**config.mk**
```make
export PLATFORM = asap7
export DESIGN_NAME = rot_iter
export DESIGN_NICKNAME = d
export VERILOG_FILES = /design/src/rtl/rot_iter.sv
export SDC_FILE = /design/constraint.sdc
export NUM_CORES = 1
export LEC_CHECK = 0
export BUFFER_PORTS_ARGS = -buffer_cell BUFx3_ASAP7_75t_R
export CORE_MARGIN = 1.2
export CORE_UTILIZATION = 40
export CORNER = TC
export DETAILED_ROUTE_END_ITERATION = 10
export HOLD_SLACK_MARGIN = 8.0
export PLACE_DENSITY_LB_ADDON = 0.2
export REMOVE_ABC_BUFFERS = 1
export SLEW_MARGIN = 40
export SYNTH_ARGS = -nofsm -noshare
export SYNTH_HDL_FRONTEND = slang
export SYNTH_SLANG_ARGS = --single-unit
```
**constraint.sdc**
```tcl
# times in ps, capacitances in fF
create_clock -name clk -period 460 [get_ports clk]
set_clock_uncertainty 20 [all_clocks]
set_input_delay 69 -clock clk [delete_from_list [all_inputs] [get_ports clk]]
set_output_delay 69 -clock clk [all_outputs]
set_load 2 [all_outputs]
```
**src/rtl/rot_iter.sv**
```systemverilog
// Iterative barrel rotator: one power-of-two rotation stage per clock, MSB of the
// amount first, with a valid/ready request side and a valid/ready result side.
module rot_iter #(
  parameter int WIDTH = 32
) (
  input  logic                     clk,
  input  logic                     rst,
  input  logic                     in_valid,
  output logic                     in_ready,
  input  logic [WIDTH-1:0]         in_data,
  input  logic [$clog2(WIDTH)-1:0] in_amt,
  input  logic                     in_dir,
  input  logic                     abort,
  output logic                     out_valid,
  input  logic                     out_ready,
  output logic [WIDTH-1:0]         out_data
);

  localparam int AW = $clog2(WIDTH);
  localparam int KW = $clog2(AW);

  typedef enum logic [1:0] {
    IDLE = 2'd0,
    ROT  = 2'd1,
    DONE = 2'd2
  } state_t;

  state_t          state_reg;
  logic [KW-1:0]   k_reg;
  logic [WIDTH-1:0] work_reg;
  logic [AW-1:0]   amt_reg;
  logic            dir_reg;
  logic            in_ready_reg;
  logic            out_valid_reg;

  // Stage k handles amount bit AW-1-k, i.e. a rotation by 2^(AW-1-k).
  logic [KW-1:0]    bit_idx;
  logic [WIDTH-1:0] rotl [AW];
  logic [WIDTH-1:0] rotr [AW];

  assign bit_idx = KW'(AW - 1) - k_reg;

  for (genvar gi = 0; gi < AW; gi++) begin : g_stage
    localparam int S = 2 ** gi;
    assign rotl[gi] = {work_reg[WIDTH-1-S:0], work_reg[WIDTH-1:WIDTH-S]};
    assign rotr[gi] = {work_reg[S-1:0], work_reg[WIDTH-1:S]};
  end

  always_ff @(posedge clk or posedge rst) begin
    if (rst) begin
      state_reg     <= IDLE;
      k_reg         <= '0;
      work_reg      <= '0;
      amt_reg       <= '0;
      dir_reg       <= 1'b0;
      in_ready_reg  <= 1'b1;
      out_valid_reg <= 1'b0;
    end else begin
      unique case (state_reg)
        IDLE: begin
          if (in_valid) begin
            work_reg     <= in_data;
            amt_reg      <= in_amt;
            dir_reg      <= in_dir;
            k_reg        <= '0;
            in_ready_reg <= 1'b0;
            state_reg    <= ROT;
          end
        end
        ROT: begin
          if (abort) begin
            k_reg        <= '0;
            in_ready_reg <= 1'b1;
            state_reg    <= IDLE;
          end else begin
            if (amt_reg[bit_idx]) begin
              work_reg <= dir_reg ? rotr[bit_idx] : rotl[bit_idx];
            end
            if (k_reg == KW'(AW - 1)) begin
              out_valid_reg <= 1'b1;
              state_reg     <= DONE;
            end else begin
              k_reg <= k_reg + KW'(1);
            end
          end
        end
        DONE: begin
          // abort is deliberately not looked at here: a finished result is always delivered.
          if (out_ready) begin
            out_valid_reg <= 1'b0;
            in_ready_reg  <= 1'b1;
            k_reg         <= '0;
            state_reg     <= IDLE;
          end
        end
        default: begin
          in_ready_reg  <= 1'b1;
          out_valid_reg <= 1'b0;
          state_reg     <= IDLE;
        end
      endcase
    end
  end

  assign in_ready  = in_ready_reg;
  assign out_valid = out_valid_reg;
  assign out_data  = work_reg;

endmodule

```
==> out/qor.yml <==
outcome:
  status: "finished, final reports clean"
finish:
  area_growth_pct: 12.2
  fillCellCount: 937
  final_area_sq_um: 79.2
  largest_reg_flops: 32
  final_nets: 700
  drive_above_1_share_pct: 37.5
  antenna_cells: 0
  ff_latch_area_sq_um: 17.1
  multi_input_area_sq_um: 44.5
  postLayoutCoreUtil_pct: 46.2
synth:
  syn_area_per_cell_sq_um: 0.122
  yosysMostFrequentCell: "BUFx2"
  netlist_instances: 579
  synthArstFlopShare_pct: 100
  synthSimpleGateAreaFrac_pct: 21.9
  yosysUniqueCellTypes: 37
  ys_top_cells_by_count: "BUFx2, INVx1, OR3x1"
  synth_top_cell_area_share_pct: 24.2
  synth_comb_area_leader: "compound AO/OA/AOI/OAI gates"
  synth.area.top_cells: "DFFASRHQNx1, BUFx2, AO222x2"
  ys_ff_latch: 45
  synth_fa_ha_area_share_pct: 0
  synth_seq_area_share_pct: 24.2
  synthXorXnorAreaFrac_pct: 0.702
  yosysWarnings: 1
  synth-compound-area-share_pct: 40.5
  yosysTopAreaCell: "DFFASRHQNx1"
  netlist_area_sq_um: 70.6
  ys_dominant_reg_cell: "DFFASRHQNx1"
floorplan:
  ioPinCount: 77
  core_area_sq_um: 171
  die_y_um: 15.7
  fp.dieArea_sq_um: 246
  placementRows: 48
  initial_utilization_pct: 41.2
  die_w_um: 15.7
clocking:
  cts_made_buffers: 5
  post-cts-setup-buffers: 0
  cts-root-buf: "BUFx4"
  h-tree-depth: 2
  ctsLongestPathBuffers: 2
  cts-resized-gates: 0
  clk_latency_ps: 62
  cts_sinks: 45
  cts_tree: "done"
  cts_hold_buf: 21
  clkTransAtPathRegs_ps: 29
power_and_ir_drop:
  seq_power_share_pct: 28.5
  power_frac_clock_pct: 6.1
  swShare_pct: 48.4
  power_mw: 1.21
  p_int_mw: 0.622
  combPwrFrac_pct: 65.5
  power.switching_mw: 0.583
  irDropWorstVdd_v: 0.00292
  p_leak_nw: 56.6
  power_density_nw_per_um2: 15200
placed_design:
  port_buffers: 76
  post-dp-hpwl_mm: 1.34
  gp_congestion: 0.589
  placed_area_sq_um: 76.8
detailed_routing:
  wl_per_cell_um: 2.78
  viasPerCell: 8.73
  wl_mm: 2.09
  postRouteAntennaNets: 0
  vias: 6581
  drt_iter0_drc: 258
  dr.pass1.iters: 5
  drc_errors: 0
global_routing:
  grt_overflow: 0
  grt_pass1_wl_mm: 3.20
  grt_pass1_vias: 5850
  grt_usage_pct: 10.1
  grt_max_degree: 61
job:
  max_cap_viol_count: 0
worst_setup_path:
  critPathArrivalTime_ps: 439
  path_class: "register to register"
  cp-start-kind: "register"
  cp-end-kind: "register"
  required_ps: 481
  cp_max_fo: 47
timing:
  tightest_slew_ps: 186
  hold_viol_final: 0
  tns_ps: 0
  finalMaxSlewViolations: 0
  layout_min_cycle_time_ps: 419
  fmax_mhz: 2390
  slew_headroom_pct: 41.8
  grt_setup_unrepaired: "no"
  fin_crit_sh_pct: 91.0
  setup_viol: 0
hold_path:
  hp-class: "input pin to register"
per-layer routing:
| layer | track usage [%] | vias up | wire length [um] |
|---|---|---|---|
| M1 | - | 2288 | - |
| M2 | 23.6 | 3568 | 745 |
| M3 | 20.6 | 633 | 1020 |
| M4 | 2.70 | 92 | 249 |
| M5 | 2.24 | 0 | 75 |
| M6 | 0 | 0 | 0 |
| M7 | 0 | - | 0 |
area by class of cell:
cell class              count  share of cell area, %
clock buffers               6                  0.902
clock inverters             2                  0.184
inverters                  50                   2.80
multi-input cells         397                   56.2
flip-flops and latches     45                   21.5
well taps                  96                   3.54
tie cells                  45                   2.49
repair buffers            113                   12.3
cells in the final DEF, fill, tap and decap left out, drive strengths merged, types with 18 or more instances in the layout:
cell type,n
OR3,49
INV,52
DFFASRHQN,45
OA211,21
AO21,36
OA21,39
TIEHI,45
NOR2,21
BUF,119
AO221,25
OA22,18
OAI21,29
AND3,47
AO222,29
power groups by stage:
stage          sequential, mW  clock, mW  combinational [mW]
4_1_cts                 0.337     0.0738               0.784
3_3_place_gp            0.341          0               0.776
2_1_floorplan           0.306          0               0.616
5_1_grt                 0.347     0.0775               0.820
6_report                0.343     0.0731               0.789
3_5_place_dp            0.341          0               0.779
critical path, stage by stage (launching register included):
cell and delay, ps:
DFFASRHQNx1 98, BUFx3 42, AND2x2 65, AO222x2 69
OA22x2 26, OA211x2 35, OAI22x1 15
path summary, 6_finish.rpt:
path | depth (start not counted) | to | slack [ps] | from
worst min register to register | 2 | out_valid | 48 | out_valid
worst min-delay path | 3 | k_reg[0] | 16 | abort
worst max-delay path | 6 | out_data[26] | 41 | k_reg[0]
worst max register to register | 6 | out_data[26] | 41 | k_reg[0]
max in group asynchronous | 4 | out_data[15] | 304 | rst
min in group asynchronous | 3 | out_data[8] | 21 | rst
stage by stage:
stage | hold slack, ps | worst slack [ps] | instances
6_report | 16.0 | 41.2 | 754
3_5_place_dp | 49.3 | 65.1 | 725
4_1_cts | 14.4 | 58.6 | 754
2_1_floorplan | 51.3 | -120 | 537
3_3_place_gp | 50.0 | 69.1 | 725
5_1_grt | 14.5 | 37.9 | 754
cell families after synthesis:
kind of cell,Yosys count
compound gates,228
buf+inv,136
simple gates,166
other cells,1
xor+xnor,3
flops,45
(Power assumes the default switching activity.)
